This run uses the ASAP7 PDK with modified .lib files. The gates' delay, capacitance and power values were changed, so the results differ from those of the original ASAP7. The other PDK files (.lef, .gds, wire RC) are unchanged.

--- src/rtl/tcdm_synch_multi_ipa.sv ---
// N-port transfer-completion barrier: one SID FIFO per source port, one synch
// event released (and each enabled FIFO popped) once every enabled port holds a SID.
module tcdm_synch_multi_ipa #(
    parameter int NB_PORTS        = 2,
    parameter int TRANS_SID_WIDTH = 2,
    parameter int FIFO_DEPTH      = 2
) (
    input  logic                                          clk_i,
    input  logic                                          rst_ni,
    input  logic [NB_PORTS-1:0]                           push_req_i,
    input  logic [NB_PORTS-1:0][TRANS_SID_WIDTH-1:0]      push_sid_i,
    output logic [NB_PORTS-1:0]                           push_gnt_o,
    input  logic [NB_PORTS-1:0]                           port_en_i,
    input  logic                                          ovf_clr_i,
    output logic                                          synch_req_o,
    output logic [TRANS_SID_WIDTH-1:0]                    synch_sid_o,
    output logic                                          synch_err_o,
    output logic [NB_PORTS-1:0]                           ovf_o
);

    localparam int PTR_W = (FIFO_DEPTH > 1) ? $clog2(FIFO_DEPTH) : 1;
    localparam int CNT_W = $clog2(FIFO_DEPTH + 1);
    localparam logic [CNT_W-1:0] DEPTH_CNT = CNT_W'(FIFO_DEPTH);
    localparam logic [PTR_W-1:0] LAST_PTR  = PTR_W'(FIFO_DEPTH - 1);

    typedef logic [TRANS_SID_WIDTH-1:0] sid_t;

    sid_t [NB_PORTS-1:0][FIFO_DEPTH-1:0] mem_q, mem_d;
    logic [NB_PORTS-1:0][PTR_W-1:0]      wr_ptr_q, wr_ptr_d;
    logic [NB_PORTS-1:0][PTR_W-1:0]      rd_ptr_q, rd_ptr_d;
    logic [NB_PORTS-1:0][CNT_W-1:0]      cnt_q, cnt_d;
    logic [NB_PORTS-1:0]                 ovf_q, ovf_d;

    sid_t [NB_PORTS-1:0] head;
    logic [NB_PORTS-1:0] not_ready;
    logic [NB_PORTS-1:0] head_diff;
    logic [NB_PORTS-1:0] push_ok;
    logic [NB_PORTS-1:0] pop;
    logic                barrier_rel;
    logic                found;
    sid_t                ref_sid;

    // Barrier decision: reference SID comes from the lowest-index enabled port.
    always_comb begin
        push_gnt_o  = '0;
        head        = '0;
        not_ready   = '0;
        head_diff   = '0;
        found       = 1'b0;
        ref_sid     = '0;
        for (int i = 0; i < NB_PORTS; i++) begin
            push_gnt_o[i] = (cnt_q[i] != DEPTH_CNT);
            head[i]       = mem_q[i][rd_ptr_q[i]];
            not_ready[i]  = port_en_i[i] && (cnt_q[i] == '0);
            if (port_en_i[i] && !found) begin
                found = 1'b1;
                if (cnt_q[i] != '0) begin
                    ref_sid = head[i];
                end
            end
        end
        barrier_rel = (|port_en_i) && !(|not_ready);
        for (int i = 0; i < NB_PORTS; i++) begin
            head_diff[i] = port_en_i[i] && (head[i] != ref_sid);
        end
        synch_req_o = barrier_rel;
        synch_sid_o = ref_sid;
        synch_err_o = barrier_rel && (|head_diff);
        ovf_o       = ovf_q;
    end

    // FIFO bookkeeping; a push on a full FIFO is dropped even if that FIFO pops this cycle.
    always_comb begin
        mem_d    = mem_q;
        wr_ptr_d = wr_ptr_q;
        rd_ptr_d = rd_ptr_q;
        cnt_d    = cnt_q;
        ovf_d    = ovf_q;
        push_ok  = '0;
        pop      = '0;
        for (int i = 0; i < NB_PORTS; i++) begin
            push_ok[i] = push_req_i[i] && push_gnt_o[i];
            pop[i]     = barrier_rel && port_en_i[i];
            if (push_ok[i]) begin
                mem_d[i][wr_ptr_q[i]] = push_sid_i[i];
                wr_ptr_d[i] = (wr_ptr_q[i] == LAST_PTR) ? '0 : wr_ptr_q[i] + PTR_W'(1);
            end
            if (pop[i]) begin
                rd_ptr_d[i] = (rd_ptr_q[i] == LAST_PTR) ? '0 : rd_ptr_q[i] + PTR_W'(1);
            end
            cnt_d[i] = cnt_q[i] + CNT_W'(push_ok[i]) - CNT_W'(pop[i]);
            ovf_d[i] = (push_req_i[i] && !push_gnt_o[i]) || (ovf_q[i] && !ovf_clr_i);
        end
    end

    always_ff @(posedge clk_i or negedge rst_ni) begin
        if (!rst_ni) begin
            mem_q    <= '0;
            wr_ptr_q <= '0;
            rd_ptr_q <= '0;
            cnt_q    <= '0;
            ovf_q    <= '0;
        end else begin
            mem_q    <= mem_d;
            wr_ptr_q <= wr_ptr_d;
            rd_ptr_q <= rd_ptr_d;
            cnt_q    <= cnt_d;
            ovf_q    <= ovf_d;
        end
    end

endmodule

--- config.mk ---
export PLATFORM = asap7
export DESIGN_NAME = tcdm_synch_multi_ipa
export DESIGN_NICKNAME = d
export VERILOG_FILES = /design/src/rtl/tcdm_synch_multi_ipa.sv
export SDC_FILE = /design/constraint.sdc
export NUM_CORES = 1
export LEC_CHECK = 0
export ABC_AREA = 0
export BC_NLDM_LIB_FILES = /design/modified/asap7sc7p5t_AO_RVT_FF_nldm_211120.lib /design/modified/asap7sc7p5t_INVBUF_RVT_FF_nldm_220122.lib /design/modified/asap7sc7p5t_OA_RVT_FF_nldm_211120.lib /design/modified/asap7sc7p5t_SIMPLE_RVT_FF_nldm_211120.lib /design/modified/asap7sc7p5t_SEQ_RVT_FF_nldm_220123.lib
export BUFFER_PORTS_ARGS = -buffer_cell BUFx2_ASAP7_75t_R
export CAP_MARGIN = 20
export CORE_MARGIN = 1
export CORE_UTILIZATION = 42
export CORNER = BC
export DETAILED_ROUTE_END_ITERATION = 10
export PLACE_DENSITY_LB_ADDON = 0.15
export SYNTH_ARGS = -nofsm -noshare
export SYNTH_HDL_FRONTEND = slang
export SYNTH_SLANG_ARGS = --single-unit
--- constraint.sdc ---
# times in ps, capacitances in fF
create_clock -name clk_i -period 400 [get_ports clk_i]
set_input_delay 80 -clock clk_i [delete_from_list [all_inputs] [get_ports clk_i]]
set_output_delay 80 -clock clk_i [all_outputs]
set_load 2 [all_outputs]
--- asap7_excerpts/config.mk ---
# Some lines of asap7/config.mk
# The design's config.mk overrides what is set with ?=.
export DONT_USE_CELLS          = *x1p*_ASAP7* *xp*_ASAP7*
export DONT_USE_CELLS          += SDF* ICG*
export IO_PLACER_H             ?= M4
export IO_PLACER_V             ?= M5
export MIN_ROUTING_LAYER       ?= M2
export MIN_CLK_ROUTING_LAYER   ?= M4
export MAX_ROUTING_LAYER       ?= M7
--- asap7_excerpts/tech.lef ---
# Some lines of asap7/lef/asap7_tech_1x_201209.lef
LAYER M1
  TYPE ROUTING ;
  DIRECTION VERTICAL ;
  PITCH 0.036 ;
  WIDTH 0.018 ;
END M1
LAYER M2
  TYPE ROUTING ;
  DIRECTION HORIZONTAL ;
  WIDTH 0.018 ;
  PITCH 0.045 0.036 ;
END M2
LAYER M3
  TYPE ROUTING ;
  DIRECTION VERTICAL ;
  PITCH 0.036 ;
  WIDTH 0.018 ;
END M3
LAYER M4
  TYPE ROUTING ;
  DIRECTION HORIZONTAL ;
  PITCH 0.048 ;
  WIDTH 0.024 ;
END M4
LAYER M5
  TYPE ROUTING ;
  DIRECTION VERTICAL ;
  PITCH 0.048 ;
  WIDTH 0.024 ;
END M5
LAYER M6
  TYPE ROUTING ;
  DIRECTION HORIZONTAL ;
  PITCH 0.064 ;
  WIDTH 0.032 ;
END M6
LAYER M7
  TYPE ROUTING ;
  DIRECTION VERTICAL ;
  PITCH 0.064 ;
  WIDTH 0.032 ;
  TYPE ROUTING ;
  DIRECTION VERTICAL ;
END M7
# Some lines of asap7/lef/asap7sc7p5t_28_R_1x_220121a.lef
SITE asap7sc7p5t
  CLASS CORE ;
  SIZE 0.054 BY 0.270 ;
END asap7sc7p5t
--- asap7_excerpts/setRC.tcl ---
# Some lines of asap7/setRC.tcl
# Resistance in kohm and capacitance in fF, per um of wire. Final timing uses extracted values instead.
set_layer_rc -layer M2 -resistance 4.62311E-02 -capacitance 1.84542E-01
set_layer_rc -layer M3 -resistance 3.63251E-02 -capacitance 1.53955E-01
set_layer_rc -layer M4 -resistance 2.03083E-02 -capacitance 1.89434E-01
set_layer_rc -layer M5 -resistance 1.93005E-02 -capacitance 1.71593E-01
set_layer_rc -layer M6 -resistance 1.18619E-02 -capacitance 1.76146E-01
set_layer_rc -layer M7 -resistance 1.25311E-02 -capacitance 1.47030E-01
set_wire_rc -signal -resistance 3.23151E-02 -capacitance 1.73323E-01
set_wire_rc -clock -resistance 5.13971E-02 -capacitance 1.44549E-01
--- asap7_excerpts/modified/cells.lib ---
/* Modified .lib (not the original ASAP7 values) */
/* Excerpt of the modified library that the flow read. It holds, for a selection of cell families,
   the type with the most total area after synthesis (run 1). It also covers part of the worst setup
   path after synthesis (run 1). Delay tables are given for some arcs of that path, cut to the rows
   and columns near its slews and loads. Of an arc's conditions, only those that set its delay on
   the path are kept. The other tables are samples, cut to their first index points. Units and
   nominal conditions, the same in each file, are given once. Other cells, attributes and tables are
   omitted. */
/* /design/modified/asap7sc7p5t_AO_RVT_FF_nldm_211120.lib (modified) */
library (asap7sc7p5t_AO_RVT_FF_nldm_211120) {
  delay_model : table_lookup;
  capacitive_load_unit (1,ff);
  leakage_power_unit : "1pW";
  time_unit : "1ps";
  voltage_unit : "1V";
  nom_voltage : 0.77;
  lu_table_template (delay_template_7x7_x1) {
    variable_1 : input_net_transition;
    variable_2 : total_output_net_capacitance;
  }
  power_lut_template (power_template_7x7_x1) {
    variable_1 : input_transition_time;
    variable_2 : total_output_net_capacitance;
  }
  cell (AO21x1_ASAP7_75t_R) {
    area : 0.08748;
    leakage_power () {
      value : 104.159;
    }
    pin (Y) {
      direction : output;
      function : "(A1 * A2) + (B)";
      max_capacitance : 46.08;
      timing () {
        related_pin : "B";
        timing_sense : positive_unate;
        timing_type : combinational;
        when : "(!A1 * A2)";
        cell_fall (delay_template_7x7_x1) {
          index_1 ("10, 20");
          index_2 ("0.72, 1.44, 2.88");
          values ( \
            "26.7272, 30.3538, 36.6306", \
            "30.1942, 33.8569, 40.1715" \
          );
        }
      }
      internal_power () {
        related_pin : "B";
        when : "(!A1 * !A2)";
        rise_power (power_template_7x7_x1) {
          index_1 ("5, 10, 20");
          index_2 ("0.72, 1.44, 2.88");
          values ( \
            "0.103387, 0.108251, 0.112469", \
            "0.0984231, 0.102425, 0.106791", \
            "0.0955164, 0.0991443, 0.103755" \
          );
        }
      }
    }
    pin (A1) {
      direction : input;
      capacitance : 0.545607;
    }
    pin (A2) {
      direction : input;
      capacitance : 0.558072;
    }
    pin (B) {
      direction : input;
      capacitance : 0.558327;
    }
  }
}
/* /design/modified/asap7sc7p5t_INVBUF_RVT_FF_nldm_220122.lib (modified) */
library (asap7sc7p5t_INVBUF_RVT_FF_nldm_211120) {
  lu_table_template (delay_template_7x7_x1) {
    variable_1 : input_net_transition;
    variable_2 : total_output_net_capacitance;
  }
  cell (BUFx3_ASAP7_75t_R) {
    area : 0.08748;
    leakage_power () {
      value : 163.081;
    }
    pin (Y) {
      direction : output;
      function : "A";
      max_capacitance : 92.16;
      timing () {
        related_pin : "A";
        timing_sense : positive_unate;
        timing_type : combinational;
        cell_rise (delay_template_7x7_x1) {
          index_1 ("5, 10");
          index_2 ("1.44, 2.88, 5.76");
          values ( \
            "19.3705, 22.1621, 27.0014", \
            "21.9234, 24.6786, 29.4995" \
          );
        }
      }
    }
    pin (A) {
      direction : input;
      capacitance : 0.755929;
    }
  }
  cell (INVx1_ASAP7_75t_R) {
    area : 0.04374;
    leakage_power () {
      value : 36.204;
    }
    pin (Y) {
      direction : output;
      function : "!A";
      max_capacitance : 46.08;
      timing () {
        related_pin : "A";
        timing_sense : negative_unate;
        timing_type : combinational;
        cell_rise (delay_template_7x7_x1) {
          index_1 ("5, 10, 20");
          index_2 ("0.72, 1.44, 2.88");
          values ( \
            "5.3025, 7.31871, 11.2668", \
            "6.81146, 9.03558, 12.9658", \
            "8.94693, 11.9012, 16.5565" \
          );
        }
      }
    }
    pin (A) {
      direction : input;
      capacitance : 0.629019;
    }
  }
}
/* /design/modified/asap7sc7p5t_OA_RVT_FF_nldm_211120.lib (modified) */
library (asap7sc7p5t_OA_RVT_FF_nldm_211120) {
  lu_table_template (delay_template_7x7_x1) {
    variable_1 : input_net_transition;
    variable_2 : total_output_net_capacitance;
  }
  cell (OA211x2_ASAP7_75t_R) {
    area : 0.11664;
    pin (Y) {
      direction : output;
      function : "(A1 * B * C) + (A2 * B * C)";
      max_capacitance : 92.16;
      timing () {
        related_pin : "C";
        timing_sense : positive_unate;
        timing_type : combinational;
        when : "(A1 * A2 * B)";
        cell_fall (delay_template_7x7_x1) {
          index_1 ("10, 20, 40");
          index_2 ("1.44, 2.88, 5.76");
          values ( \
            "46.1597, 50.8572, 58.307", \
            "51.4416, 56.147, 63.5725", \
            "62.8641, 67.5727, 74.9769" \
          );
        }
      }
    }
    pin (A1) {
      direction : input;
      capacitance : 0.508696;
    }
    pin (A2) {
      direction : input;
      capacitance : 0.536194;
    }
    pin (B) {
      direction : input;
      capacitance : 0.410796;
    }
    pin (C) {
      direction : input;
      capacitance : 0.420425;
    }
  }
  cell (OA21x2_ASAP7_75t_R) {
    area : 0.10206;
    leakage_power () {
      value : 165.75;
    }
    pin (Y) {
      direction : output;
      function : "(A1 * B) + (A2 * B)";
      max_capacitance : 92.16;
      timing () {
        related_pin : "A2";
        timing_sense : positive_unate;
        timing_type : combinational;
        cell_fall (delay_template_7x7_x1) {
          index_1 ("5, 10, 20, 40");
          index_2 ("1.44, 2.88");
          values ( \
            "27.1942, 31.195", \
            "29.4435, 33.3623", \
            "34.2734, 38.2111", \
            "41.8251, 45.9269" \
          );
        }
      }
    }
    pin (A1) {
      direction : input;
      capacitance : 0.581256;
    }
    pin (A2) {
      direction : input;
      capacitance : 0.609581;
    }
    pin (B) {
      direction : input;
      capacitance : 0.598142;
    }
  }
}
/* /design/modified/asap7sc7p5t_SIMPLE_RVT_FF_nldm_211120.lib (modified) */
library (asap7sc7p5t_SIMPLE_RVT_FF_nldm_250407) {
  lu_table_template (delay_template_7x7) {
    variable_1 : input_net_transition;
    variable_2 : total_output_net_capacitance;
  }
  power_lut_template (power_template_7x7) {
    variable_1 : input_transition_time;
    variable_2 : total_output_net_capacitance;
  }
  cell (AND2x2_ASAP7_75t_R) {
    area : 0.08748;
    cell_leakage_power : 159.932;
    leakage_power () {
      value : 159.932;
    }
    pin (Y) {
      direction : output;
      function : "(A * B)";
      max_capacitance : 92.16;
    }
    pin (A) {
      direction : input;
      capacitance : 0.576838;
    }
    pin (B) {
      direction : input;
      capacitance : 0.588551;
    }
  }
  cell (AND2x4_ASAP7_75t_R) {
    area : 0.1458;
    pin (Y) {
      direction : output;
      function : "(A * B)";
      max_capacitance : 184.32;
      timing () {
        related_pin : "A";
        timing_sense : positive_unate;
        timing_type : combinational;
        cell_fall (delay_template_7x7) {
          index_1 ("40, 80, 160");
          index_2 ("2.88, 5.76");
          values ( \
            "36.3338, 39.8083", \
            "47.1595, 50.8977", \
            "62.8004, 66.9104" \
          );
        }
      }
    }
    pin (A) {
      direction : input;
      capacitance : 1.15086;
    }
    pin (B) {
      direction : input;
      capacitance : 1.10905;
    }
  }
  cell (NAND2x1_ASAP7_75t_R) {
    area : 0.08748;
    cell_leakage_power : 60.6089;
    leakage_power () {
      value : 60.6089;
    }
    pin (Y) {
      direction : output;
      function : "(!A) + (!B)";
      max_capacitance : 46.08;
      timing () {
        related_pin : "A";
        timing_sense : negative_unate;
        timing_type : combinational;
        cell_rise (delay_template_7x7) {
          index_1 ("5, 10");
          index_2 ("0.72, 1.44, 2.88");
          values ( \
            "13.9589, 17.563, 24.5687", \
            "16.9092, 20.5348, 27.5882" \
          );
        }
      }
    }
    pin (A) {
      direction : input;
      capacitance : 1.00345;
    }
    pin (B) {
      direction : input;
      capacitance : 1.00491;
    }
  }
  cell (NOR2x1_ASAP7_75t_R) {
    area : 0.08748;
    cell_leakage_power : 63.3046;
    leakage_power () {
      value : 63.3046;
    }
    pin (Y) {
      direction : output;
      function : "(!A * !B)";
      max_capacitance : 46.08;
      timing () {
        related_pin : "A";
        timing_sense : negative_unate;
        timing_type : combinational;
        cell_rise (delay_template_7x7) {
          index_1 ("5, 10, 20");
          index_2 ("0.72, 1.44, 2.88");
          values ( \
            "7.41358, 9.47765, 13.5147", \
            "8.74522, 10.8752, 14.9324", \
            "10.4608, 13.0003, 17.5085" \
          );
        }
      }
    }
    pin (A) {
      direction : input;
      capacitance : 0.980496;
    }
    pin (B) {
      direction : input;
      capacitance : 0.993771;
    }
  }
  cell (OR3x1_ASAP7_75t_R) {
    area : 0.08748;
    cell_leakage_power : 66.2541;
    leakage_power () {
      value : 66.2541;
    }
    pin (Y) {
      direction : output;
      function : "(A) + (B) + (C)";
      max_capacitance : 46.08;
      timing () {
        related_pin : "C";
        timing_sense : positive_unate;
        timing_type : combinational;
        cell_fall (delay_template_7x7) {
          index_1 ("10, 20");
          index_2 ("1.44, 2.88, 5.76");
          values ( \
            "27.1424, 32.1245, 40.7667", \
            "29.1207, 34.1051, 42.7548" \
          );
        }
      }
    }
    pin (A) {
      direction : input;
      capacitance : 0.509882;
    }
    pin (B) {
      direction : input;
      capacitance : 0.478286;
    }
    pin (C) {
      direction : input;
      capacitance : 0.504089;
    }
  }
  cell (TIEHIx1_ASAP7_75t_R) {
    area : 0.04374;
    cell_leakage_power : 1.26268;
    leakage_power () {
      value : 1.26268;
    }
    pin (H) {
      direction : output;
      function : "1";
    }
  }
  cell (XNOR2x2_ASAP7_75t_R) {
    area : 0.16038;
    cell_leakage_power : 273.226;
    leakage_power () {
      value : 273.226;
    }
    pin (Y) {
      direction : output;
      function : "(A * B) + (!A * !B)";
      max_capacitance : 92.16;
      timing () {
        related_pin : "A";
        timing_sense : non_unate;
        timing_type : combinational;
        cell_rise (delay_template_7x7) {
          index_1 ("5, 10, 20");
          index_2 ("1.44, 2.88, 5.76");
          values ( \
            "27.3706, 30.3636, 35.737", \
            "28.8957, 31.8958, 37.2639", \
            "31.565, 34.5613, 39.9432" \
          );
        }
      }
      internal_power () {
        related_pin : "B";
        rise_power (power_template_7x7) {
          index_1 ("5, 10, 20");
          index_2 ("1.44, 2.88, 5.76");
          values ( \
            "0.973758, 0.989125, 1.00217", \
            "0.964455, 0.978903, 0.992742", \
            "0.958816, 0.973552, 0.987521" \
          );
        }
      }
    }
    pin (A) {
      direction : input;
      capacitance : 0.833325;
    }
    pin (B) {
      direction : input;
      capacitance : 0.781042;
    }
  }
}
/* /design/modified/asap7sc7p5t_SEQ_RVT_FF_nldm_220123.lib (modified) */
library (asap7sc7p5t_SEQ_RVT_FF_nldm_220123) {
  lu_table_template (delay_template_7x7) {
    variable_1 : input_net_transition;
    variable_2 : total_output_net_capacitance;
  }
  power_lut_template (passive_power_template_7x1) {
    variable_1 : input_transition_time;
  }
  cell (DFFASRHQNx1_ASAP7_75t_R) {
    area : 0.37908;
    leakage_power () {
      value : 207.831;
    }
    pin (QN) {
      direction : output;
      function : "IQN";
      max_capacitance : 46.08;
      timing () {
        related_pin : "CLK";
        timing_sense : non_unate;
        timing_type : rising_edge;
        cell_fall (delay_template_7x7) {
          index_1 ("5, 10, 20");
          index_2 ("1.44, 2.88, 5.76");
          values ( \
            "75.2197, 86.9673, 104.885", \
            "78.0789, 89.8278, 107.74", \
            "83.2795, 95.0443, 112.958" \
          );
        }
      }
    }
    pin (CLK) {
      direction : input;
      capacitance : 0.523278;
      internal_power () {
        when : "(!D * !RESETN * !SETN * !QN)";
        rise_power (passive_power_template_7x1) {
          index_1 ("5, 10");
          values ( \
            "0.2007, 0.197796" \
          );
        }
      }
    }
    pin (D) {
      direction : input;
      capacitance : 0.648366;
    }
    pin (RESETN) {
      direction : input;
      capacitance : 0.835025;
    }
    pin (SETN) {
      direction : input;
      capacitance : 1.21104;
    }
    ff (IQN,IQNN) {
      clear : "!SETN";
      clocked_on : "CLK";
      next_state : "!D";
      preset : "!RESETN";
    }
  }
}
The following results are with the modified .lib, not the original.
After elaboration in Yosys (flattened, before gate mapping)
Index checks and enable logic that the tools add are counted.
- memory bits (writable): 0
- output and inout port bits: 8
- ROM bits: 0
- flip-flop bits (word level): 18
- logic and storage cells: 79
- bits in latches: 0
- memories: 0
- multiplexer cells: 19
- equal/unequal tests: 4
- order comparisons: 6
- bitwise logic cells: 0
- divide/modulo/power cells: 0
- shift-type cells: 0
- $add $sub $neg: 8
- reductions and logical operators: 31
- $mul: 0
- operator list (cell ; number):
    two-way mux 2 bit ; 10
    logical AND 1 bit ; 17
    bitwise mux 4 bit ; 2
    less-than comparator 1 x 2 -> 1 bit, second input constant ; 4
    OR reduction 2 bit ; 3
    zero test 1 bit ; 5
    two-way mux 1 bit ; 5
    adder 1 bit, second input constant ; 4
    adder 2 x 1 -> 2 bit ; 2
    demux 2 bit (select 1 bit) ; 2
    zero test 2 bit ; 2
    != test 2 bit ; 2
    != test 2 bit, second input constant ; 2
    nonzero test 2 bit ; 2
    subtractor 2 x 1 -> 2 bit ; 2
    >= comparator 1 bit, second input constant ; 2
    logical OR 1 bit ; 2

Longest topological paths before layout
Gate-level depths: netlist (run 1).
- depth after elaboration: 10
- mapped depth: 6

Worst setup path after synthesis (run 1)
OpenSTA, ideal clock, no wires.
- path type: flip-flop to output port
- from: reg cnt_q[2] in the netlist's numbering
- to: out synch_err_o
- cell stages (with the launch flop): 6
- arrival time: 281.5 ps
- required time: 320.0 ps
- slack: 38.5 ps
- path buffers: 0
- cells stage by stage: DFFASRHQNx1 AND2x4 OR3x1 OA211x2 AO21x1 OA21x2
- longest elaborated chain between the ends: 7
- ends and longest elaborated chain (item ; RTL line ; source):
    start: declaration ; 31 ; logic [NB_PORTS-1:0][CNT_W-1:0] cnt_q, cnt_d;
    start signal: assignment ; 107 ; cnt_q <= cnt_d;
    nonzero test 2 bit ; 57 ; if (cnt_q[i] != '0) begin
    two-way mux 2 bit ; 57 ;
    two-way mux 2 bit ; 55 ; if (port_en_i[i] && !found) begin
    != test 2 bit ; 64 ; head_diff[i] = port_en_i[i] && (head[i] != ref_sid);
    logical AND 1 bit ; 64 ;
    OR reduction 2 bit ; 68 ; synch_err_o = barrier_rel && (|head_diff);
    logical AND 1 bit (*) ; 68 ;
    end: declaration ; 17 ; output logic synch_err_o,
Mark *: on every way between the ends. The rest lies on a longest branch, timed or not.

Worst setup path in the final report (run 1)
- from: reg rd_ptr_q[0] in the netlist's numbering
- to: out synch_err_o
- longest elaborated chain between the ends: 10
- ends and longest elaborated chain (item ; RTL line ; source):
    start: declaration ; 30 ; logic [NB_PORTS-1:0][PTR_W-1:0] rd_ptr_q, rd_ptr_d;
    start signal: assignment ; 106 ; rd_ptr_q <= rd_ptr_d;
    two-way mux 2 bit (implied by the code) (*) (2 in a row) ; 53 ; head[i] = mem_q[i][rd_ptr_q[i]];
    two-way mux 2 bit ; 57 ;
    two-way mux 2 bit ; 55 ;
    two-way mux 2 bit ; 57 ;
    two-way mux 2 bit ; 55 ;
    != test 2 bit ; 64 ;
    logical AND 1 bit ; 64 ;
    OR reduction 2 bit (*) ; 68 ;
    logical AND 1 bit (*) ; 68 ;
Mark *: on every way between the ends. The rest lies on a longest branch, timed or not. The select of a mux whose other input is x is not followed.

The excerpt's cells in the synthesized netlist (run 1)
- instances and area (library cell ; number ; total area (µm²)):
    DFFASRHQNx1 ; 18 ; 6.823
    XNOR2x2 ; 9 ; 1.443
    AO21x1 ; 14 ; 1.225
    INVx1 ; 20 ; 0.875
    NOR2x1 ; 10 ; 0.875
    NAND2x1 ; 6 ; 0.525
    OA21x2 ; 5 ; 0.510
    AND2x2 ; 5 ; 0.437
    OA211x2 ; 3 ; 0.350
    OR3x1 ; 2 ; 0.175
    AND2x4 ; 1 ; 0.146
    BUFx3 ; 1 ; 0.087
    TIEHIx1 ; 1 ; 0.044
    other types (7) ; 12 ; 1.371
    total ; 107 ; 14.886

Slew, load and delay along the worst setup path after synthesis (run 1)
OpenSTA, ideal clock, no wires.
- path type: flip-flop to output port
- clock arrival at the launching flip-flop: 0.0 ps
- arcs (library cell ; arc ; transitions ; input slew (ps) ; output load (fF) ; arc delay (ps)):
    DFFASRHQNx1 ; CLK to QN ; rise to fall ; 0.0 ; 5.23 ; 98.8
    AND2x4 ; A to Y ; fall to fall ; 70.6 ; 2.26 ; 43.8
    OR3x1 ; C to Y ; fall to fall ; 12.8 ; 2.43 ; 31.1
    OA211x2 ; C to Y ; fall to fall ; 19.7 ; 0.56 ; 48.4
    AO21x1 ; B to Y ; fall to fall ; 14.5 ; 0.61 ; 27.7
    OA21x2 ; A2 to Y ; fall to fall ; 11.4 ; 2.00 ; 31.6
- arrival time: 281.5 ps
- required time: 320.0 ps
- slack: 38.5 ps

The following results are with the modified .lib, not the original.
==> impl_metrics.py, run 1 <==
metrics = {
    "grt": {
        "track_usage_pct": 5.447,
        "grt_pass1_wl_um": 421,
        "first_global_vias": 1048,
        "grt-ovfl-total": 0,
        "grt_max_degree": 19,
    },
    "pwr": {
        "total_power_mw": 0.3722,
        "p_leak_nw": 12.83,
        "ir_worst_vdd_mv": 10.40,
        "powerDensity_mw_per_mm2": 19180,
    },
    "clock_tree": {
        "cts_buffers": 3,
        "worstSkewPairLatency_ps": 58,
        "clk_pin_slew_ps": 39,
        "holdBufCountCts": 0,
        "cts_tree": "done",
        "htreeDepth": 1,
        "cts_max_path_buffers": 2,
        "clockRootBuffer": "BUFx2",
        "cts_num_sinks": 18,
    },
    "cells_and_area": {
        "drive_gt1_share_pct": 36.77,
        "area_growth_pct": 30.36,
        "num-fill-cells": 191,
        "final_util_pct": 58.15,
        "layout.nets": 167,
        "n_antenna_cell": 0,
        "stdcell_area_um2": 19.41,
        "seqCellArea_um2": 6.823,
        "multi_input_area_um2": 7.071,
    },
    "placed_design": {
        "place_area_um2": 18.34,
        "routabilityCongestion": 0.4724,
        "hpwlAfterDp_um": 194.9,
        "port-buffer-count": 18,
    },
    "floorplan": {
        "dieWidth_um": 7.953,
        "core.rowCount": 21,
        "io-pin-count": 19,
        "initial_core_util_pct": 44.60,
        "fp.coreArea_um2": 33.37,
        "die_h_um": 7.953,
        "die-area_um2": 63.25,
    },
    "timing": {
        "worst_pin_slew_ps": 100.3,
        "skew_ps": 4.203,
        "clock.fmax_mhz": 2359,
        "slew_headroom_pct": 68.66,
        "finalSetupTns_ps": -24.00,
        "hold_violations": 0,
        "drv_slew": 0,
        "timing.hold.ws_ps": 8.394,
        "worst_slack_ps": -24.00,
        "layout_min_cycle_time_ps": 424.0,
        "setup_viol": 1,
        "post-route-period-util_pct": 106.0,
        "rsz0062_at_grt": "true",
    },
    "route": {
        "post_drt_wl_per_cell_um": 1.249,
        "drcViolationCount": 0,
        "ant_nets": 0,
        "vias_per_cell": 5.168,
        "routed_wl_um": 246,
        "vias": 1018,
        "dr.first_iter.drc_count": 30,
        "drtPass1Iterations": 2,
    },
    "critical_path": {
        "required_ps": 320,
        "r2r-end": "cnt_q[1]",
        "r2r_slack_ps": 63,
        "criticalPathCategory": "register to output pin",
        "critPathLaunchType": "register",
        "worst_r2r_path_depth": 7,
        "endpoint_kind": "output pin",
        "rr_startpoint": "cnt_q[2]",
        "cp.arrival_ps": 344,
        "worst-path-max-fanout": 3,
    },
    "yosys": {
        "netlist_area_um2": 14.89,
        "avgSynthCellArea_um2": 0.1391,
        "synth_cells": 107,
        "ys_types": 20,
        "ys_seq_area_share_pct": 45.84,
        "ys.warnings.count": 1,
        "synth_seq_cells": 18,
    },
    "flow_run": {
        "drv_cap": 0,
    },
    "outcome": {
        "violations": "negative setup slack",
        "status": "complete, but fails checks",
    },
    "min_path": {
        "min_path_type": "input pin to async pin",
    },
}
synth_stat cells (all sizes together):
master | instances | area, um^2
INV | 20 | 0.8748
DFFASRHQN | 18 | 6.823
AO21 | 14 | 1.225
NOR2 | 10 | 0.8748
XNOR2 | 9 | 1.443
AND2 | 6 | 0.5832
NAND2 | 6 | 0.5249
AND3 | 5 | 0.4374
OA21 | 5 | 0.5103
OA211 | 3 | 0.3499
AO32 | 2 | 0.2333
OR3 | 2 | 0.1750
AO221 | 1 | 0.1458
AOI21 | 1 | 0.1166
BUF | 1 | 0.08748
NOR3 | 1 | 0.1604
OAI21 | 1 | 0.1166
TIEHI | 1 | 0.04374
XOR2 | 1 | 0.1604
how the worst max path moves through the flow:
stage,end,slack (ps),start,depth (start not counted)
after floorplan,synch_err_o,39,cnt_q[2],5
after global placement,synch_err_o,44,cnt_q[2],6
after detailed placement,synch_err_o,41,cnt_q[2],6
after CTS,synch_err_o,-27,rd_ptr_q[0],6
after global routing,synch_err_o,-35,rd_ptr_q[0],6
final,synch_err_o,-24,rd_ptr_q[0],6
critical path, stage by stage (launching register included):
cell and delay, ps:
DFFASRHQNx1 96, AND2x2 34, AO21x1 32, OA211x2 42, AO21x1 28, OA21x2 28, BUFx3 24
flip-flops by register name, indices dropped and copies added (netlist names):
register	count
ovf_o	2
rd_ptr_q	2
mem_q	8
wr_ptr_q	2
cnt_q	4
per-stage QoR:
step | setup WS (ps) | instances
floorplan | 38.54 | 124
global placement | 43.93 | 186
detailed placement | 40.76 | 186
CTS | -26.88 | 195
global route | -35.00 | 197
finish | -24.00 | 197
cell usage in the layout, fill, tap and decap left out, types with 6 or more instances in the layout:
cell	count
XNOR2x2	9
AO21x1	14
NOR2x1	10
BUFx2	18
DFFASRHQNx1	18
INVx1	20
TIEHIx1	18
NAND2x1	6
BUFx3	13
cell type report:
| type | instances | area share (%) |
|---|---|---|
| multi-input cells | 67 | 36.44 |
| clock buffers | 4 | 2.029 |
| tie cells | 18 | 4.057 |
| repair buffers | 28 | 11.50 |
| flip-flops and latches | 18 | 35.16 |
| well taps | 42 | 6.311 |
| inverters | 20 | 4.508 |
report_power, final:
group	switching (mW)	leakage, nW	total [mW]	internal, mW
clock network	0.0219	0.353	0.0387	0.0168
logic	0.109	10.2	0.235	0.125
registers	0.0263	2.29	0.0985	0.0722
total	0.158	12.8	0.372	0.214
cell families (layout without fill, tap and decap cells):
logic type             after synthesis  in the layout  share of synthesized area (%)
AO/OA/AOI/OAI                       27             27                          18.12
XOR/XNOR                            10             10                          10.77
buffers and inverters               21             52                          6.464
flip-flops                          18             18                          45.84
other                                1             18                         0.2938
AND/OR/NAND/NOR                     30             30                          18.51
timing repair:
action	in CTS	in global routing
gates resized for setup	2	2
endpoints found under the setup margin	1	4
setup buffers	5	2
pin swaps	10	4
per-layer routing:
metal  routed length, um  share of wire (%)  vias to the layer above  track usage (%)
M4                    24                9.8                       13            2.049
M6                     0                  0                        0                0
M7                     0                  0                        -                0
M3                   111                 45                       45            10.56
M5                    13                5.3                        0            2.550
M1                     -                  -                      420                -
M2                    96                 39                      540            11.72
(Power assumes the default switching activity.)
==> run 2: changes to the inputs <==
--- a/config.mk
+++ b/config.mk
@@ -12,8 +12,10 @@
 export CORE_MARGIN = 1
 export CORE_UTILIZATION = 42
 export CORNER = BC
+export CTS_BUF_LIST = BUFx2_ASAP7_75t_R BUFx4_ASAP7_75t_R BUFx8_ASAP7_75t_R
 export DETAILED_ROUTE_END_ITERATION = 10
 export PLACE_DENSITY_LB_ADDON = 0.15
+export REMOVE_ABC_BUFFERS = 1
 export SYNTH_ARGS = -nofsm -noshare
 export SYNTH_HDL_FRONTEND = slang
 export SYNTH_SLANG_ARGS = --single-unit
The following results are with the modified .lib, not the original.
==> run 2 against run 1 <==
Compared with the run above: the flow still finishes with violations (negative setup slack); cell area fell by 2.0%; cell count decreased by 1.5%; first-iteration DRC count shrank 60%; critical path depth is the same; power shrank 4.2%; critical path type unchanged.
==> impl_metrics.py, run 2 (same netlist as run 1, synthesis figures left out) <==
metrics = {
    "grt": {
        "grt_pass1_wl_um": 428,
        "track_usage_pct": 5.460,
        "grt_max_degree": 19,
        "grt-ovfl-total": 0,
        "first_global_vias": 1068,
    },
    "critical_path": {
        "crit_chain": "AND2x4 > OR3x1 > OA211x2 > AO21x1 > OA21x2 > BUFx3",
        "cp_top_family": "compound AO/OA/AOI/OAI gates",
        "endpoint_kind": "output pin",
        "cp_slowest_cell": "DFFASRHQNx1",
        "worst-path-max-fanout": 4,
        "required_ps": 320,
        "criticalPathCategory": "register to output pin",
        "slowest_delay_ps": 95,
        "cp.arrival_ps": 347,
        "critPathLaunchType": "register",
        "crit_buf_inv": 1,
    },
    "pwr": {
        "powerDensity_mw_per_mm2": 18740,
        "p_leak_nw": 12.37,
        "ir_worst_vdd_mv": 9.984,
    },
    "route": {
        "vias_per_cell": 5.216,
        "wl_m4_um": 22,
        "ant_nets": 0,
        "wl_m3_um": 117,
        "drtPass1Iterations": 2,
        "routed_wl_um": 245,
        "drcViolationCount": 0,
        "post_drt_wl_per_cell_um": 1.263,
        "wl_m2_um": 96,
        "dr.first_iter.drc_count": 12,
        "vias": 1012,
    },
    "cells_and_area": {
        "num-fill-cells": 175,
        "final_cells": 194,
        "largest_reg_flops": 8,
        "most-common-layout-cells": "INVx1, BUFx2, DFFASRHQNx1, TIEHIx1, AO21x1",
        "layout.nets": 165,
        "regMostFlops": "mem_q",
        "reg.largest.list": "mem_q (8), cnt_q (4)",
        "drive_gt1_share_pct": 35.53,
        "n_antenna_cell": 0,
        "area_growth_pct": 27.82,
        "seqCellArea_um2": 6.823,
        "multi_input_area_um2": 7.071,
    },
    "floorplan": {
        "die-area_um2": 63.25,
        "io-pin-count": 19,
        "die_h_um": 7.953,
        "fp.coreArea_um2": 33.37,
        "dieWidth_um": 7.953,
        "initial_core_util_pct": 44.60,
        "core.rowCount": 21,
    },
    "timing": {
        "rsz0062_at_grt": "true",
        "setup_viol": 1,
        "worst_pin_slew_ps": 101.3,
        "drv_slew": 0,
        "skew_ps": 4.482,
        "hold_violations": 0,
        "worst_slack_ps": -27.03,
        "slew_headroom_pct": 68.34,
        "post-route-period-util_pct": 106.8,
        "finalSetupTns_ps": -27.03,
        "layout_min_cycle_time_ps": 427.0,
        "clock.fmax_mhz": 2342,
    },
    "clock_tree": {
        "cts_num_sinks": 18,
        "clockRootBuffer": "BUFx2",
        "clk_pin_slew_ps": 38,
        "cts_max_path_buffers": 2,
        "cts_tree": "done",
        "htreeDepth": 1,
        "worstSkewPairLatency_ps": 57,
        "cts_buffers": 3,
    },
    "flow_run": {
        "drv_cap": 0,
    },
    "outcome": {
        "status": "complete, but fails checks",
        "violations": "negative setup slack",
    },
    "placed_design": {
        "dpl_worst_slack_ps": 39.52,
        "hpwlAfterDp_um": 194.9,
        "port-buffer-count": 18,
        "place_inst": 186,
        "routabilityCongestion": 0.4720,
    },
    "min_path": {
        "min_path_type": "input pin to async pin",
    },
}
[run 2: per-layer routing]
layer | vias to the layer above | share of wire [%] | GRT usage, %
M7 | - | 0 | 0
M6 | 0 | 0 | 0
M5 | 0 | 3.3 | 1.912
M4 | 10 | 9.0 | 1.844
M3 | 46 | 48 | 11.19
M2 | 541 | 39 | 11.80
M1 | 415 | - | -
[run 2: cell type report]
class | count | area share, %
clock buffer | 3 | 1.149
inverter | 20 | 4.598
multi-input combinational | 67 | 37.16
sequential | 18 | 35.86
tap | 42 | 6.437
tie | 18 | 4.138
timing repair buffer | 26 | 10.65
[run 2: repair_timing]
item | 4_1_cts | 5_1_grt
setup buffers | 3 | 2
hold buffers | 0 | 0
setup endpoints to repair | 1 | 3
pin swaps | 9 | 1
cloned | 0 | 0
gates resized for setup | 2 | 0
[run 2: worst register-to-register path, stage delays in order, from the launching register on]
cell         delay (ps)
DFFASRHQNx1          95
AND2x4               35
BUFx3                24
AO221x2              47
BUFx3                33
OR3x1                25
OA211x2              43
AOI21x1              18
[run 2: through the flow]
stage | hold slack (ps) | util [%] | power (mW) | cell area (um^2)
CTS | 10.98 | 56.49 | 0.3549 | 18.85
finish | 9.959 | 57.01 | 0.3566 | 19.03
global placement | 80.49 | 54.96 | 0.3112 | 18.34
global route | 9.718 | 57.01 | 0.3738 | 19.03
detailed placement | 81.12 | 54.96 | 0.3165 | 18.34
floorplan | 48.56 | - | 0.2735 | 15.54
[run 2: final timing paths]
check	startpoint	slack [ps]	to	cells past startpoint
setup reg to reg	cnt_q[3]	56	cnt_q[1]	7
hold reg to reg	ovf_o[0]	80	ovf_o[0]	2
min in group clk_i	push_sid_i[3]	34	mem_q[5]	2
max in group asynchronous	rst_ni	357	ovf_o[0]	1
setup / recovery	cnt_q[3]	-27	synch_err_o	6
hold / removal	rst_ni	10	mem_q[4]	1
[run 2: power by group]
group          total, mW  switching [mW]  internal (mW)
Sequential        0.0992          0.0270         0.0722
Clock             0.0286          0.0207        0.00792
Combinational      0.229           0.108          0.121
==> run 3: changes to the inputs <==
--- a/config.mk
+++ b/config.mk
@@ -10,11 +10,12 @@
 export BUFFER_PORTS_ARGS = -buffer_cell BUFx2_ASAP7_75t_R
 export CAP_MARGIN = 20
 export CORE_MARGIN = 1
-export CORE_UTILIZATION = 42
+export CORE_UTILIZATION = 58
 export CORNER = BC
 export CTS_BUF_LIST = BUFx2_ASAP7_75t_R BUFx4_ASAP7_75t_R BUFx8_ASAP7_75t_R
 export DETAILED_ROUTE_END_ITERATION = 10
 export PLACE_DENSITY_LB_ADDON = 0.15
+export RECOVER_POWER = 100
 export REMOVE_ABC_BUFFERS = 1
 export SYNTH_ARGS = -nofsm -noshare
 export SYNTH_HDL_FRONTEND = slang
The following results are with the modified .lib, not the original.
==> run 3 against run 2 <==
Compared with the run above: the run still ends with negative setup slack unresolved; count of clock-buffer cells in the layout up 1; clock power up 38%; routed wire length up 2.4%; non-clock buffer count unchanged; combinational power about the same; utilization up 21 points; die area down 21%; cell area about the same; maximum frequency down 0.82%; cell count down 2.6%; power up 3.5%.
==> impl_metrics.py, run 3 (same netlist as run 1, synthesis figures left out) <==
metrics = {
    "cells_and_area": {
        "most-common-layout-cells": "BUFx2, INVx1, DFFASRHQNx1, TIEHIx1, AO21x1",
        "area_growth_pct": 27.92,
        "drive_gt1_share_pct": 35.29,
        "final_cells": 189,
        "layout_commonest_cell": "BUFx2",
        "layout.nets": 165,
        "n_antenna_cell": 0,
        "largest_reg_flops": 8,
        "regMostFlops": "mem_q",
        "reg.largest.list": "mem_q (8), cnt_q (4)",
        "final_util_pct": 78.02,
    },
    "route": {
        "wl_m2_um": 91,
        "drtPass1Iterations": 2,
        "vias_per_cell": 5.439,
        "drcViolationCount": 0,
        "wl_m3_um": 126,
        "routed_wl_um": 251,
        "vias": 1028,
        "post_drt_wl_per_cell_um": 1.328,
        "ant_nets": 0,
        "dr.first_iter.drc_count": 16,
        "wl_m4_um": 21,
    },
    "clock_tree": {
        "worstSkewPairLatency_ps": 60,
        "clockRootBuffer": "BUFx2",
        "htreeDepth": 1,
        "cts_max_path_buffers": 2,
        "clk_pin_slew_ps": 39,
        "cts_num_sinks": 18,
        "holdBufCountCts": 0,
        "cts_tree": "done",
        "cts_buffers": 3,
    },
    "min_path": {
        "min_path_type": "input pin to async pin",
    },
    "pwr": {
        "sw_frac_of_total_pct": 43.26,
        "p_leak_nw": 12.59,
        "power_switching_mw": 0.1596,
        "internal_power_mw": 0.2093,
        "clkPwrFrac_pct": 10.7,
        "share_comb_of_total_power_pct": 62.5,
        "total_power_mw": 0.3690,
        "seqPwrFrac_pct": 26.8,
        "powerDensity_mw_per_mm2": 19380,
        "ir_worst_vdd_mv": 7.365,
    },
    "outcome": {
        "violations": "negative setup slack",
        "status": "complete, but fails checks",
    },
    "placed_design": {
        "port-buffer-count": 18,
        "place_inst": 180,
        "routabilityCongestion": 0.4748,
        "hpwlAfterDp_um": 189.3,
    },
    "timing": {
        "clock.fmax_mhz": 2322,
        "hold_violations": 0,
        "post-route-period-util_pct": 107.6,
        "worst_slack_ps": -30.58,
        "rsz0062_at_grt": "true",
        "worst_pin_slew_ps": 95.27,
        "setup_viol": 2,
        "finalSetupTns_ps": -36.79,
        "skew_ps": 4.088,
        "layout_min_cycle_time_ps": 430.6,
        "slew_headroom_pct": 70.23,
        "drv_slew": 0,
    },
    "floorplan": {
        "die-area_um2": 49.93,
        "initial_core_util_pct": 60.99,
        "die_h_um": 7.066,
        "io-pin-count": 19,
        "fp.coreArea_um2": 24.41,
        "core.rowCount": 18,
        "dieWidth_um": 7.066,
    },
    "critical_path": {
        "worst_r2r_path_depth": 8,
        "endpoint_kind": "output pin",
        "criticalPathCategory": "register to output pin",
        "critPathLaunchType": "register",
        "cp_slowest_cell": "DFFASRHQNx1",
        "cp.arrival_ps": 351,
        "required_ps": 320,
        "crit_chain": "AND2x4 > OR3x1 > OA211x2 > AO21x1 > OA21x2 > BUFx3",
        "slowest_delay_ps": 97,
        "worst-path-max-fanout": 4,
    },
    "grt": {
        "use_m2_pct": 14.45,
        "first_global_vias": 1027,
        "grt_pass1_wl_um": 433,
        "grt_max_degree": 19,
        "track_usage_pct": 6.986,
        "m4_usage_pct": 2.170,
        "grt.busiest_layer": "M2",
        "grt-ovfl-total": 0,
        "grt_use_m3_pct": 13.71,
    },
    "flow_run": {
        "drv_cap": 0,
    },
}
## run 3: changes by cell type in the layout (fill, tap and decap cells not counted), sizes merged
cell / delta
BUF: +1
## run 3: critical path: cells and delay by family (launching register included)
family                 cells  cell delay, ps
buffers and inverters      1              24
and+or+nand+nor            2              64
DFF                        1              97
AOI/OAI and AO/OA          3             105
## run 3: power by group through the flow
stage               Clock [mW]  Combinational (mW)  Sequential [mW]
floorplan                    0               0.170            0.103
global placement             0               0.210           0.0994
detailed placement           0               0.215            0.100
CTS                     0.0393               0.227           0.0991
global route            0.0417               0.242            0.101
finish                  0.0394               0.231           0.0988
## run 3: worst paths after layout
| kind | start | endpoint | slack [ps] |
|---|---|---|---|
| worst max register to register | cnt_q[3] | cnt_q[2] | 71 |
| worst min register to register | ovf_o[1] | ovf_o[1] | 81 |
| worst min-delay path | rst_ni | mem_q[6] | 7 |
| worst max-delay path | cnt_q[2] | synch_err_o | -31 |
| max in group asynchronous | rst_ni | wr_ptr_q[1] | 363 |
| min in group clk_i | ovf_clr_i | ovf_o[1] | 30 |
## run 3: metal layers
layer | part of all wire [%] | up-vias
M7 | 0 | -
M2 | 36 | 539
M4 | 8.4 | 15
M3 | 50 | 58
M5 | 5.2 | 0
M6 | 0 | 0
M1 | - | 416
## run 3: cell type report
type / instances / area [um^2]
clock buffer: 4 / 0.3937
fill: 135 / 5.365
inverter: 20 / 0.8748
multi-input combinational: 67 / 7.057
sequential: 18 / 6.823
tap: 36 / 1.050
tie: 18 / 0.7873
timing repair buffer: 26 / 2.056
## run 3: repair_timing
action | in CTS | in global routing
pin swaps | 9 | 2
setup buffers | 4 | 1
gates resized for setup | 2 | 4
setup endpoints to repair | 1 | 3
## run 3: through the flow
stage / area, um^2 / hold slack [ps] / setup WS (ps)
2_1_floorplan: 15.54 / 48.56 / 38.54
3_3_place_gp: 18.17 / 80.34 / 44.16
3_5_place_dp: 18.17 / 83.01 / 39.38
4_1_cts: 18.94 / 7.827 / -28.62
5_1_grt: 19.04 / 4.566 / -44.29
6_report: 19.04 / 7.370 / -30.58
